File: config.mk
export PLATFORM = asap7
export DESIGN_NAME = mas_prog_loader_flat
export DESIGN_NICKNAME = d
export VERILOG_FILES = /design/src/rtl/mas_prog_loader_if.sv /design/src/rtl/mas_prog_loader.sv /design/src/flat_wrapper.sv
export SDC_FILE = /design/constraint.sdc
export NUM_CORES = 1
export LEC_CHECK = 0
export BUFFER_PORTS_ARGS = -buffer_cell BUFx2_ASAP7_75t_R
export CAP_MARGIN = 20
export CORE_MARGIN = 0.5
export CORE_UTILIZATION = 63
export CORNER = TC
export CTS_BUF_LIST = BUFx2_ASAP7_75t_R BUFx4_ASAP7_75t_R BUFx8_ASAP7_75t_R
export DETAILED_ROUTE_END_ITERATION = 10
export HOLD_SLACK_MARGIN = 3.0
export PLACE_DENSITY = 0.92
export SETUP_SLACK_MARGIN = 10.0
export SLEW_MARGIN = 20
export SYNTH_ARGS = -nofsm -noshare
export SYNTH_HDL_FRONTEND = slang
export SYNTH_SLANG_ARGS = --single-unit
File: constraint.sdc
# times in ps, capacitances in fF
create_clock -name clk -period 595 [get_ports clk]
set_input_delay 29.75 -clock clk [delete_from_list [all_inputs] [get_ports clk]]
set_output_delay 29.75 -clock clk [all_outputs]
set_load 1 [all_outputs]
File: src/rtl/mas_prog_loader_if.sv
// Host-side stream and instruction-memory write bundle for the MAS16bA program loader.
// The host (master) drives the load request and stream; the loader (slave) drives the rest.
interface mas_prog_loader_if #(
    parameter int DATA_W = 16,
    parameter int ADDR_W = 16
);
    logic              start;
    logic [ADDR_W-1:0] len;
    logic [DATA_W-1:0] in_data;
    logic              in_valid;
    logic              in_ready;
    logic              mem_we;
    logic [ADDR_W-1:0] mem_addr;
    logic [DATA_W-1:0] mem_wdata;
    logic              cpu_rst;
    logic              busy;
    logic              done;
    logic [1:0]        err;
    logic [ADDR_W-1:0] word_cnt;

    modport master (
        output start, len, in_data, in_valid,
        input  in_ready, mem_we, mem_addr, mem_wdata, cpu_rst, busy, done, err, word_cnt
    );

    modport slave (
        input  start, len, in_data, in_valid,
        output in_ready, mem_we, mem_addr, mem_wdata, cpu_rst, busy, done, err, word_cnt
    );
endinterface

File: src/rtl/mas_prog_loader.sv
// Streaming program loader: writes a word stream into instruction memory from BASE,
// checks an XOR trailer, and holds the core in reset until a verified image is loaded.
module mas_prog_loader #(
    parameter int DATA_W     = 16,
    parameter int ADDR_W     = 16,
    parameter int DEPTH      = 65536,
    parameter int BASE       = 0,
    parameter int RST_CYCLES = 4
) (
    input  logic                clk,
    input  logic                rst,
    mas_prog_loader_if.slave    bus
);
    localparam int CNT_W = (RST_CYCLES > 1) ? $clog2(RST_CYCLES) : 1;
    localparam logic [ADDR_W:0]   DEPTH_X = DEPTH[ADDR_W:0];
    localparam logic [ADDR_W:0]   BASE_X  = BASE[ADDR_W:0];
    localparam logic [ADDR_W:0]   SPAN_X  = {1'b1, {ADDR_W{1'b0}}};
    localparam logic [ADDR_W-1:0] BASE_A  = BASE_X[ADDR_W-1:0];

    typedef enum logic [2:0] {
        IDLE, LOAD, CHECK, RELEASE, RUN, ERR
    } state_t;

    state_t            state_q;
    logic [ADDR_W-1:0] len_q;
    logic [ADDR_W-1:0] word_cnt_q;
    logic [DATA_W-1:0] csum_q;
    logic [1:0]        err_q;
    logic [CNT_W-1:0]  rst_cnt_q;
    logic              in_ready_q;
    logic              mem_we_q;
    logic [ADDR_W-1:0] mem_addr_q;
    logic [DATA_W-1:0] mem_wdata_q;
    logic              cpu_rst_q;
    logic              busy_q;
    logic              done_q;

    logic [ADDR_W:0]   len_ext_d;
    logic [ADDR_W:0]   end_x_d;
    logic              len_bad_d;
    logic              xfer_d;

    // A program is rejected if it exceeds DEPTH or its last word would wrap past the address space.
    assign len_ext_d = {1'b0, bus.len};
    assign end_x_d   = BASE_X + len_ext_d;
    assign len_bad_d = (len_ext_d > DEPTH_X) || ((bus.len != '0) && (end_x_d > SPAN_X));
    assign xfer_d    = bus.in_valid && in_ready_q;

    always_ff @(posedge clk) begin
        if (rst) begin
            state_q     <= IDLE;
            len_q       <= '0;
            word_cnt_q  <= '0;
            csum_q      <= '0;
            err_q       <= 2'b00;
            rst_cnt_q   <= '0;
            in_ready_q  <= 1'b0;
            mem_we_q    <= 1'b0;
            mem_addr_q  <= BASE_A;
            mem_wdata_q <= '0;
            cpu_rst_q   <= 1'b1;
            busy_q      <= 1'b0;
            done_q      <= 1'b0;
        end else begin
            mem_we_q <= 1'b0;
            case (state_q)
                IDLE, RUN, ERR: begin
                    if (bus.start) begin
                        cpu_rst_q <= 1'b1;
                        done_q    <= 1'b0;
                        if (len_bad_d) begin
                            state_q    <= ERR;
                            err_q      <= 2'b10;
                            busy_q     <= 1'b0;
                            in_ready_q <= 1'b0;
                        end else begin
                            len_q      <= bus.len;
                            word_cnt_q <= '0;
                            csum_q     <= '0;
                            err_q      <= 2'b00;
                            busy_q     <= 1'b1;
                            in_ready_q <= 1'b1;
                            state_q    <= (bus.len == '0) ? CHECK : LOAD;
                        end
                    end
                end
                LOAD: begin
                    if (xfer_d) begin
                        mem_we_q    <= 1'b1;
                        mem_addr_q  <= BASE_A + word_cnt_q;
                        mem_wdata_q <= bus.in_data;
                        csum_q      <= csum_q ^ bus.in_data;
                        word_cnt_q  <= word_cnt_q + ADDR_W'(1);
                        if (word_cnt_q + ADDR_W'(1) == len_q) begin
                            state_q <= CHECK;
                        end
                    end
                end
                CHECK: begin
                    // The trailer is consumed here and never reaches memory.
                    if (xfer_d) begin
                        in_ready_q <= 1'b0;
                        if (bus.in_data == csum_q) begin
                            state_q   <= RELEASE;
                            rst_cnt_q <= '0;
                        end else begin
                            state_q <= ERR;
                            err_q   <= 2'b01;
                            busy_q  <= 1'b0;
                        end
                    end
                end
                RELEASE: begin
                    if (rst_cnt_q == CNT_W'(RST_CYCLES - 1)) begin
                        state_q   <= RUN;
                        cpu_rst_q <= 1'b0;
                        done_q    <= 1'b1;
                        busy_q    <= 1'b0;
                    end else begin
                        rst_cnt_q <= rst_cnt_q + CNT_W'(1);
                    end
                end
                default: state_q <= IDLE;
            endcase
        end
    end

    assign bus.in_ready  = in_ready_q;
    assign bus.mem_we    = mem_we_q;
    assign bus.mem_addr  = mem_addr_q;
    assign bus.mem_wdata = mem_wdata_q;
    assign bus.cpu_rst   = cpu_rst_q;
    assign bus.busy      = busy_q;
    assign bus.done      = done_q;
    assign bus.err       = err_q;
    assign bus.word_cnt  = word_cnt_q;
endmodule
File: src/flat_wrapper.sv
// flat-port wrapper written by rule: the top's interface ports become plain ports
module mas_prog_loader_flat 
#(
    parameter int DATA_W     = 16,
    parameter int ADDR_W     = 16,
    parameter int DEPTH      = 65536,
    parameter int BASE       = 0,
    parameter int RST_CYCLES = 4
)
  (clk, rst, bus_start, bus_len, bus_in_data, bus_in_valid, bus_in_ready, bus_mem_we, bus_mem_addr, bus_mem_wdata, bus_cpu_rst, bus_busy, bus_done, bus_err, bus_word_cnt);
  mas_prog_loader_if #(.DATA_W(DATA_W), .ADDR_W(ADDR_W)) bus_i ();
  input  logic clk;
  input  logic rst;
  input wire logic [$bits(bus_i.start)-1:0] bus_start;
  input wire logic [$bits(bus_i.len)-1:0] bus_len;
  input wire logic [$bits(bus_i.in_data)-1:0] bus_in_data;
  input wire logic [$bits(bus_i.in_valid)-1:0] bus_in_valid;
  output wire logic [$bits(bus_i.in_ready)-1:0] bus_in_ready;
  output wire logic [$bits(bus_i.mem_we)-1:0] bus_mem_we;
  output wire logic [$bits(bus_i.mem_addr)-1:0] bus_mem_addr;
  output wire logic [$bits(bus_i.mem_wdata)-1:0] bus_mem_wdata;
  output wire logic [$bits(bus_i.cpu_rst)-1:0] bus_cpu_rst;
  output wire logic [$bits(bus_i.busy)-1:0] bus_busy;
  output wire logic [$bits(bus_i.done)-1:0] bus_done;
  output wire logic [$bits(bus_i.err)-1:0] bus_err;
  output wire logic [$bits(bus_i.word_cnt)-1:0] bus_word_cnt;
  assign bus_i.start = bus_start;
  assign bus_i.len = bus_len;
  assign bus_i.in_data = bus_in_data;
  assign bus_i.in_valid = bus_in_valid;
  assign bus_in_ready = bus_i.in_ready;
  assign bus_mem_we = bus_i.mem_we;
  assign bus_mem_addr = bus_i.mem_addr;
  assign bus_mem_wdata = bus_i.mem_wdata;
  assign bus_cpu_rst = bus_i.cpu_rst;
  assign bus_busy = bus_i.busy;
  assign bus_done = bus_i.done;
  assign bus_err = bus_i.err;
  assign bus_word_cnt = bus_i.word_cnt;
  mas_prog_loader #(.DATA_W(DATA_W), .ADDR_W(ADDR_W), .DEPTH(DEPTH), .BASE(BASE), .RST_CYCLES(RST_CYCLES)) u_core (.clk(clk), .rst(rst), .bus(bus_i));
endmodule
==> metrics.md, run 1 <==
| Metric | Value |
|---|---|
| Buffers on Ports | 89 |
| Die Width | 11.5 um |
| GR Util All Layers | 12.8% |
| Hold Slack | 5.22 ps |
| CTS H-tree depth | 3 |
| Outcome | complete, no violations |
| Avg Inst Size Synth | 0.127 sq um |
| Setup_tns | 0 ps |
| Clock share of power | 17.6% |
| Top_reg_cell synth | DFFHQNx1 |
| M4 wire length | 156 um |
| Vias in the first global route | 5015 |
| Die ar. | 132 sq um |
| Via Count | 5410 |
| DR pass1 iterations | 4 |
| Final Util | 75.2% |
| Share of post-route cells with drive strength above 1 | 46.7% |
| Hold Vio Cnt, Final | 0 |
| Area Overhead vs Synth | 16.1% |
| Post-route setup slack | 146 ps |
| WL M2 | 480 um |
| I/O pin total | 91 |
| Max VDD drop | 0.00344 V |
| Number of synthesized register bits | 91 |
| Area of the multi-input gates | 36.9 sq um |
| Switch Pwr | 0.165 mW |
| Pins Over Slew Limit | 0 |
| Sequential power share | 46.2% |
| Core ar. | 107 sq um |
| Total gr overflow | 0 |
| WL/cell | 1.87 um |
| Via density | 7.27 |
| Global-route wire length before repair | 2230 um |
| M3 Routed Length | 709 um |
| Fin crit period | 449 ps |
| Internal power | 0.325 mW |
| Crit path cell chain | INVx1 > AND3x1 > NAND2x1 > BUFx3 > NAND2x1 > OA21x2 > NOR2x1 > OA21x2 |
| Nets@finish | 699 |
| Final non-filler cell total | 744 |
| Static leakage | 74.9 nW |
| Crit share post-route | 75.5% |
| DR iter-0 viols | 191 |
| HPWL Detailed | 932 um |
| Worst hold path class | in -> reg |
| Relative slew margins | 22.4% |
| Die Ht | 11.5 um |
| Worst path max stage delay | 124 ps |
| Sw frac | 33.7% |
| Clk_skew | 7.82 ps |
| Post-CTS setup buffer count | 0 |
| CP Max Fanout | 31 |
| Max-cap viol count | 0 |
| Clock Path Buffers | 2 |
| CP startpoint kind | flip-flop |
| CTS tree | built |
| Initial cell density of the core | 64.8% |
| Cell Rows | 38 |
| Critical Path AT | 518 ps |
| WL final | 1390 um |
| Sequential area share after synthesis | 38.3% |
| Measured slew at the worst slew-check pin | 248 ps |
| Diode count | 0 |
| Clock-pin transition on the worst setup and hold timing paths | 42 ps |
| WP data required | 664 ps |
| Power density cells | 6100 nW/um^2 |
| RSZ-0062 raised after global routing | no |
| Cts bufs inserted | 9 |
| Fmax | 2230 MHz |
| Yosys cell types | 31 |
| Hold path depth | 2 |
| Ys async rst share | 0% |
| Largest net degree at the start of global routing | 72 |
| Worst-skew pair later-pin latency | 69 ps |
| CP max-delay cell | NAND2x1 |
| Critical path class | reg -> reg |
| CTS resizes | 0 |
| R2r worst-path depth | 8 |
| Synthesized area | 69.3 sq um |
| GP Congestion | 0.578 |
| CTS root buf | BUFx2 |
| Logic pwr share | 36.2% |
| Setup Viol. Count Final | 0 |
| Critical path endpoint category | flip-flop |
| Yosys warns | 1 |
| Drt drc | 0 |
| Clock sink count | 91 |
| Syn Inst Count | 545 |
| DP Cell Count | 677 |
| Fillers | 479 |
| Pre-CTS WS | 163 ps |
| Mapped Nets | 581 |
| DRT antenna net count | 0 |
| Register Area | 26.5 sq um |
[layout by cell type (no fill, tap or decap)]
master	instances
AOI211x1	2
OAI21x1	3
OAI22x1	3
BUFx3	2
AND5x1	2
DFFHQNx1	91
OA22x2	2
NOR3x1	2
OA21x2	56
OR3x1	31
INVx2	3
AND2x2	6
AO32x1	1
INVx1	70
AOI21x1	15
XNOR2x2	15
NOR2x1	25
OA211x2	48
AND3x1	29
AO21x1	30
XNOR2x1	1
NAND2x1	30
INVx3	3
OR4x1	8
XOR2x2	20
BUFx2	150
AO221x1	3
OR2x2	6
TIELOx1	1
BUFx8	1
OR5x1	4
AND4x1	5
[cell usage after synthesis (8+ instances only)]
cell	count	area share [%]
NOR2x1	25	3.2
DFFHQNx1	91	38
BUFx2	32	3.4
AO21x1	30	3.8
XNOR2x2	15	3.5
OR4x1	8	1.2
AND3x1	29	3.7
OA21x2	56	8.2
OR3x1	31	3.9
NAND2x1	30	3.8
OA211x2	48	8.1
XOR2x2	20	4.6
AOI21x1	15	2.5
INVx1	71	4.5
[logic make-up after synthesis]
family,after synthesis,share of synthesized area [%]
buf+inv,106,8.35
compound gates,163,25.5
xor+xnor,36,8.35
flops,91,38.3
other cells,1,0.0631
simple gates,148,19.4
[power groups by stage]
stage	logic [mW]	registers, mW	clock network, mW
after floorplan	0.150	0.233	0
after CTS	0.175	0.227	0.0857
after global routing	0.185	0.228	0.0913
after global placement	0.166	0.235	0
final	0.178	0.227	0.0861
after detailed placement	0.169	0.235	0
[per-layer routing]
metal	track usage, %	vias up	part of all wire [%]
M1	-	2096	-
M2	29.0	2855	35
M3	26.3	388	51
M4	3.25	71	11
M5	3.58	0	3.1
M6	0	0	0
M7	0	-	0
[state kept, by name, summed over array words and instances (netlist names)]
name and cells:
u_core.bus.mem_wdata 16, u_core.len_q 16, u_core.csum_q 16, u_core.bus.err 1, u_core.bus.word_cnt 16, u_core.bus.done 1
u_core.bus.in_ready 1, u_core.bus.cpu_rst 1, u_core.rst_cnt_q 2, u_core.bus.busy 1, u_core.state_q 3, u_core.bus.mem_addr 16
u_core.bus.mem_we 1
[layout make-up]
cell class                 count  area share (%)
multi-input combinational    347            45.9
sequential                    91            33.0
timing repair buffer         142            12.9
inverter                      71            3.88
tap                           76            2.75
clock buffer                  11            1.12
clock inverter                 5           0.417
tie                            1          0.0544
[metrics by stage]
step	total power, mW	area, sq um
6_report	0.490	80.5
5_1_grt	0.503	80.5
4_1_cts	0.487	80.1
3_5_place_dp	0.404	75.5
3_3_place_gp	0.401	75.5
2_1_floorplan	0.382	69.3
[repair_timing]
item / 4_1_cts / 5_1_grt
hold buffers: 46 / 5
setup endpoints to repair: 0 / 0
endpoints found under the hold margin: 34 / 5
[final timing paths]
| path | slack [ps] | from | to |
|---|---|---|---|
| setup reg to reg | 146 | u_core.state_q[0] | u_core.bus.word_cnt[2] |
| setup / recovery | 146 | u_core.state_q[0] | u_core.bus.word_cnt[2] |
| hold reg to reg | 53 | u_core.bus.done | u_core.bus.done |
| hold / removal | 5 | rst | u_core.bus.busy |
[critical path: cells and delay by family (launching register included)]
kind | cells | cell delay [ps]
AOI/OAI and AO/OA | 2 | 74
DFF | 1 | 81
buffers and inverters | 2 | 67
and+or+nand+nor | 4 | 213
Power figures use the tool's default switching activity.
==> run 2, diff against run 1 <==
CORE_UTILIZATION = 59   (was 63)
PLACE_DENSITY = 0.87   (was 0.92)
clock period = 460 ps   (was 595 ps; I/O delays follow)
==> run 2 against run 1 <==
Via count is 0.31% higher. Power is 33% higher. Highest routed layer unchanged. Worst hold slack worse by 0.54 ps. Cell count stayed put. Sequential power is 30% higher. Largest power group unchanged. Setup slack worse by 110 ps. Fmax is 7.0% higher. Combinational power is 29% higher. Largest cell class unchanged. Clock-buffer cell count is 1 lower. Register-to-register slack worse by 110 ps. Non-clock buffer count is 2 lower.
==> metrics.md, run 2 (synthesis gave the netlist of run 1 again) <==
| Metric | Value |
|---|---|
| Outcome | complete, no violations |
| Hold endpoint | u_core.bus.in_ready |
| R2r setup slk | 40 ps (-105 ps) |
| Largest net degree at the start of global routing | 53 (-26%) |
| Max-cap viol count | 0 (unchanged) |
| Area of the multi-input gates | 36.9 sq um (unchanged) |
| Max VDD drop | 0.00508 V (+48%) |
| Measured slew at the worst slew-check pin | 205 ps (-43.7 ps) |
| Via Count | 5427 (+0.31%) |
| Commonest non-fill, non-tap cell in the layout | BUFx2 |
| DRT antenna net count | 0 (unchanged) |
| GP Congestion | 0.601 (+4.0%) |
| Critical Path Start | u_core.bus.word_cnt[7] |
| Pre-CTS WS | 44.1 ps (-118 ps) |
| Post-route setup slack | 40.2 ps (-105 ps) |
| Critical Path AT | 476 ps (-42 ps) |
| Area Overhead vs Synth | 16.8% |
| Initial cell density of the core | 61.2% (-3.6 points) |
| Critical path endpoint category | flip-flop |
| CTS tree | built |
| Share of post-route cells with drive strength above 1 | 46.5% (-0.16 points) |
| Die Width | 11.8 um (+3.0%) |
| Clock Path Buffers | 2 (unchanged) |
| Vias in the first global route | 4979 (-0.72%) |
| Fin crit period | 420 ps (-29.5 ps) |
| Fillers | 545 (+14%) |
| Diode count | 0 (unchanged) |
| Worst hold path class | in -> reg |
| Total gr overflow | 0 (unchanged) |
| Clock-pin transition on the worst setup and hold timing paths | 29 ps (-13 ps) |
| Final Util | 71.5% (-3.8 points) |
| Static leakage | 76.4 nW (+2.1%) |
| Commonest non-fill, non-tap cells in the layout | BUFx2, DFFHQNx1, INVx1 |
| CTS root buf | BUFx4 |
| Global-route wire length before repair | 2200 um (-1.5%) |
| R2r worst-path depth | 8 (unchanged) |
| Pins Over Slew Limit | 0 (unchanged) |
| Fmax | 2380 MHz (+7.0%) |
| Clock sink count | 91 (unchanged) |
| Worst-skew pair later-pin latency | 66 ps (-3 ps) |
| Relative slew margins | 36.0% (+14 points) |
| WP data required | 516 ps (-147 ps) |
| Setup Viol. Count Final | 0 (unchanged) |
| Clk_skew | 5.02 ps (-2.80 ps) |
| Setup_tns | 0 ps (unchanged) |
| Crit share post-route | 91.3% (+16 points) |
| Hold Vio Cnt, Final | 0 (unchanged) |
| Die ar. | 140 sq um (+6.2%) |
| Cell Rows | 39 (+2.6%) |
| Drt drc | 0 (unchanged) |
| R2r endpoint | u_core.state_q[0] |
| DP Cell Count | 688 (+1.6%) |
| Cts hold-fix bufs | 33 (-28%) |
| M3 Use GR | 24.8% (-1.5 points) |
| HPWL Detailed | 962 um (+3.3%) |
| DR pass1 iterations | 4 (unchanged) |
| Global routing M4 resource utilization | 2.62% (-0.63 points) |
| Power density cells | 8090 nW/um^2 (+33%) |
| GR peak layer | M2 |
| CTS H-tree depth | 3 (unchanged) |
| GR Util M2 | 28.5% (-0.56 points) |
| Worst reg2reg startpoint | u_core.bus.word_cnt[7] |
| Die Ht | 11.8 um (+3.0%) |
| Buffers on Ports | 89 (unchanged) |
| Via density | 7.29 (+0.31%) |
| WL final | 1380 um (-0.58%) |
| Core ar. | 113 sq um (+5.8%) |
| Cts bufs inserted | 9 (unchanged) |
| GR Util All Layers | 12.1% (-0.63 points) |
| Final non-filler cell total | 744 (unchanged) |
| Register Area | 26.5 sq um (unchanged) |
| Critical path class | reg -> reg |
| CTS resizes | 0 (unchanged) |
| DR iter-0 viols | 122 (-36%) |
| Hold path depth | 2 (unchanged) |
| Nets@finish | 697 (-0.29%) |
| Post-CTS setup buffer count | 0 (unchanged) |
| Hold Crit Start | rst |
| WL/cell | 1.86 um (-0.58%) |
| I/O pin total | 91 (unchanged) |
| RSZ-0062 raised after global routing | no |
| CP startpoint kind | flip-flop |
| CP Max Fanout | 8 (-74%) |
-- run 2: cell count changes in the layout (fill, tap and decap cells not counted) --
cell | previous run | this run
INVx4 | 0 | 1
BUFx4 | 0 | 9
INVx2 | 3 | 2
BUFx6f | 0 | 1
BUFx2 | 150 | 129
INVx6 | 0 | 1
BUFx3 | 2 | 10
-- run 2: area by class of cell --
| type | instances | share of cell area (%) |
|---|---|---|
| tie | 1 | 0.0541 |
| clock buffer | 10 | 1.35 |
| clock inverter | 6 | 0.595 |
| tap | 78 | 2.81 |
| inverter | 71 | 3.86 |
| timing repair buffer | 140 | 12.9 |
| sequential | 91 | 32.8 |
| multi-input combinational | 347 | 45.6 |
-- run 2: worst max-delay path by stage --
stage,cells after the start,end,slack (ps)
after floorplan,9,u_core.state_q[0],51
after global placement,8,u_core.state_q[0],53
after detailed placement,8,u_core.state_q[0],44
after CTS,8,u_core.state_q[0],45
after global routing,8,u_core.state_q[0],32
final,8,u_core.state_q[0],40
-- run 2: where the power goes --
| group | internal, mW | switching, mW | leakage, nW |
|---|---|---|---|
| clock | 0.0485 | 0.0825 | 1.85 |
| sequential | 0.275 | 0.0187 | 20.1 |
| combinational | 0.113 | 0.117 | 54.5 |
| total | 0.437 | 0.218 | 76.4 |
-- run 2: critical path: stages (launching register included) --
cell and delay [ps]:
DFFHQNx1 76, OR4x1 54, OR4x1 64, OR5x1 67
XNOR2x1 27, AND5x1 22, OA211x2 43, OR4x1 42
NAND2x1 13
-- run 2: per-layer routing --
metal | vias to the layer above | routed length (um)
M4 | 71 | 174
M2 | 2854 | 477
M3 | 410 | 681
M6 | 0 | 0
M7 | - | 0
M5 | 0 | 49
M1 | 2092 | -
-- run 2: metrics by stage --
stage / area, sq um / hold WS [ps] / total power, mW
floorplan: 69.3 / 39.1 / 0.495
global placement: 76.4 / 53.4 / 0.523
detailed placement: 76.4 / 53.8 / 0.526
CTS: 80.4 / 3.11 / 0.653
global route: 80.9 / 3.50 / 0.672
finish: 80.9 / 4.68 / 0.655
==> run 3, diff against run 2 <==
CORE_MARGIN = 1   (was 0.5)
==> run 3 against run 2 <==
Critical path depth unchanged. Clock skew fell by 0.31 ps. Die area up 18%. Fmax grew 1.1%. Worst hold slack worse by 0.15 ps. Register-to-register slack improved by 5 ps. Sequential power about the same. Via count fell by 1.5%. Sequential share of layout area up 0.14 points. Cell count shrank 0.54%. First-iteration DRC count is 7.4% lower. Largest cell class unchanged. Highest routed layer unchanged.
==> metrics.md, run 3 (synthesis gave the netlist of run 1 again) <==
| Metric | Value |
|---|---|
| Outcome | complete, no violations |
| Commonest non-fill, non-tap cells in the layout | BUFx2, DFFHQNx1, INVx1 |
| Via Count | 5345 (-1.5%) |
| I/O pin total | 91 (unchanged) |
| CTS H-tree depth | 3 (unchanged) |
| Cell Rows | 39 (unchanged) |
| GP Congestion | 0.588 (-2.1%) |
| Power density cells | 8100 nW/um^2 (about the same) |
| Top delay family on crit path | simple AND/OR/NAND/NOR gates |
| CP Buf/Inv Count | 0 (unchanged) |
| Clock-pin transition on the worst setup and hold timing paths | 26 ps (-3 ps) |
| CP startpoint kind | flip-flop |
| Hold Vio Cnt, Final | 0 (unchanged) |
| Fillers | 552 (+1.3%) |
| DR iter-0 viols | 113 (-7.4%) |
| Crit share post-route | 90.2% (-1.0 points) |
| Logic pwr share | 35.3% (+0.2 points) |
| Largest net degree at the start of global routing | 52 (-1.9%) |
| Max-cap viol count | 0 (unchanged) |
| M3 Routed Length | 715 um (+5.0%) |
| Clock Path Buffers | 2 (unchanged) |
| Final Util | 70.8% (-0.67 points) |
| Die Width | 12.8 um (+8.4%) |
| Worst path max stage delay | 73 ps (-3 ps) |
| Measured slew at the worst slew-check pin | 248 ps (+43.3 ps) |
| WL M2 | 504 um (+5.7%) |
| Static leakage | 76.0 nW (-0.54%) |
| Critical Path AT | 467 ps (-9 ps) |
| Critical path class | reg -> reg |
| DR pass1 iterations | 4 (unchanged) |
| Worst hold path class | in -> reg |
| R2r worst-path depth | 8 (unchanged) |
| Area Overhead vs Synth | 16.2% |
| Fin crit period | 415 ps (-4.76 ps) |
| DP Area | 76.4 sq um (unchanged) |
| CP Max Fanout | 8 (unchanged) |
| Crit path cell chain | OR4x1 > OR4x1 > OR5x1 > XNOR2x1 > AND5x1 > OA211x2 > OR4x1 > NAND2x1 |
| Die Ht | 12.8 um (+8.4%) |
| Clock sink count | 91 (unchanged) |
| Fmax | 2410 MHz (+1.1%) |
| DRT antenna net count | 0 (unchanged) |
| Internal power | 0.441 mW (+0.87%) |
| Clock share of power | 19.6% (-0.4 points) |
| Crit path depth | 8 (unchanged) |
| Sw frac | 32.4% (-0.84 points) |
| CTS tree | built |
| Final non-filler cell total | 740 (-0.54%) |
| Most frequent CP cell | OR4x1 |
| Initial cell density of the core | 60.9% (-0.31 points) |
| Worst-skew pair later-pin latency | 65 ps (about the same) |
| Design area | 80.5 sq um (-0.43%) |
| Clk_skew | 4.71 ps (-0.312 ps) |
| Total gr overflow | 0 (unchanged) |
| WL final | 1460 um (+5.6%) |
| Critical path endpoint category | flip-flop |
| Nets@finish | 693 (-0.57%) |
| GR Util All Layers | 10.7% (-1.5 points) |
| Diode count | 0 (unchanged) |
| Core ar. | 114 sq um (+0.50%) |
| Relative slew margins | 22.5% (-14 points) |
| Via density | 7.22 (-0.98%) |
| WL/cell | 1.97 um (+6.1%) |
| RSZ-0062 raised after global routing | no |
| CTS root buf | BUFx4 |
| HPWL Detailed | 1020 um (+5.6%) |
| Switch Pwr | 0.211 mW (-2.9%) |
| CP max-delay cell | DFFHQNx1 |
| Hold Slack | 4.53 ps (-0.148 ps) |
| Die ar. | 165 sq um (+18%) |
| Max VDD drop | 0.00468 V (-7.9%) |
| Post-CTS setup buffer count | 0 (unchanged) |
| Drt drc | 0 (unchanged) |
| Share of post-route cells with drive strength above 1 | 46.2% (-0.32 points) |
| M4 wire length | 174 um (unchanged) |
| DP Cell Count | 688 (unchanged) |
| Vias in the first global route | 4944 (-0.70%) |
| Pins Over Slew Limit | 0 (unchanged) |
| Commonest non-fill, non-tap cell in the layout | BUFx2 |
| Sequential power share | 45.1% (+0.2 points) |
| WP data required | 512 ps (-4 ps) |
| Cts bufs inserted | 9 (unchanged) |
| Setup_tns | 0 ps (unchanged) |
| Setup Viol. Count Final | 0 (unchanged) |
| Global-route wire length before repair | 2290 um (+4.5%) |
| Buffers on Ports | 89 (unchanged) |
| Hold path depth | 3 (+1) |
==> run 3: power by group through the flow <==
stage | logic [mW] | clock network (mW) | registers, mW
floorplan | 0.194 | 0 | 0.301
global placement | 0.219 | 0 | 0.304
detailed placement | 0.222 | 0 | 0.305
CTS | 0.227 | 0.128 | 0.294
global route | 0.240 | 0.134 | 0.296
finish | 0.230 | 0.128 | 0.294
==> run 3: area by class of cell <==
type	instances	area (sq um)	area share (%)
tie	1	0.0437	0.0543
timing repair buffer	136	10.1	12.6
sequential	91	26.5	32.9
inverter	71	3.12	3.87
clock inverter	2	0.131	0.163
clock buffer	14	1.39	1.72
tap	78	2.27	2.82
multi-input combinational	347	36.9	45.8
==> run 3: worst min-delay path: stages <==
cell and delay [ps]:
BUFx2 23, AO21x1 27, AOI21x1 11
==> run 3: path summary, 6_finish.rpt <==
check | startpoint | to | slack [ps]
max | u_core.bus.word_cnt[4] | u_core.state_q[0] | 45
min | bus_start | u_core.bus.done | 5
max reg2reg | u_core.bus.word_cnt[4] | u_core.state_q[0] | 45
min reg2reg | u_core.bus.done | u_core.bus.done | 53
==> run 3: layer usage <==
layer | share of wire [%] | up-vias | GRT usage, %
M1 | - | 2084 | -
M2 | 35 | 2843 | 24.3
M3 | 49 | 351 | 21.1
M4 | 12 | 67 | 2.74
M5 | 4.5 | 0 | 4.16
M6 | 0 | 0 | 0
M7 | 0 | - | 0
==> run 3: timing repair <==
item                                   4_1_cts  5_1_grt
gates resized for setup                      0        0
hold buffers                                32        4
endpoints found under the hold margin       31        4
==> run 3: metrics by stage <==
stage	setup slack, ps	power (mW)
final	45.0	0.652
after global routing	38.7	0.670
after CTS	48.1	0.649
after detailed placement	46.3	0.527
after global placement	52.8	0.524
after floorplan	51.0	0.495
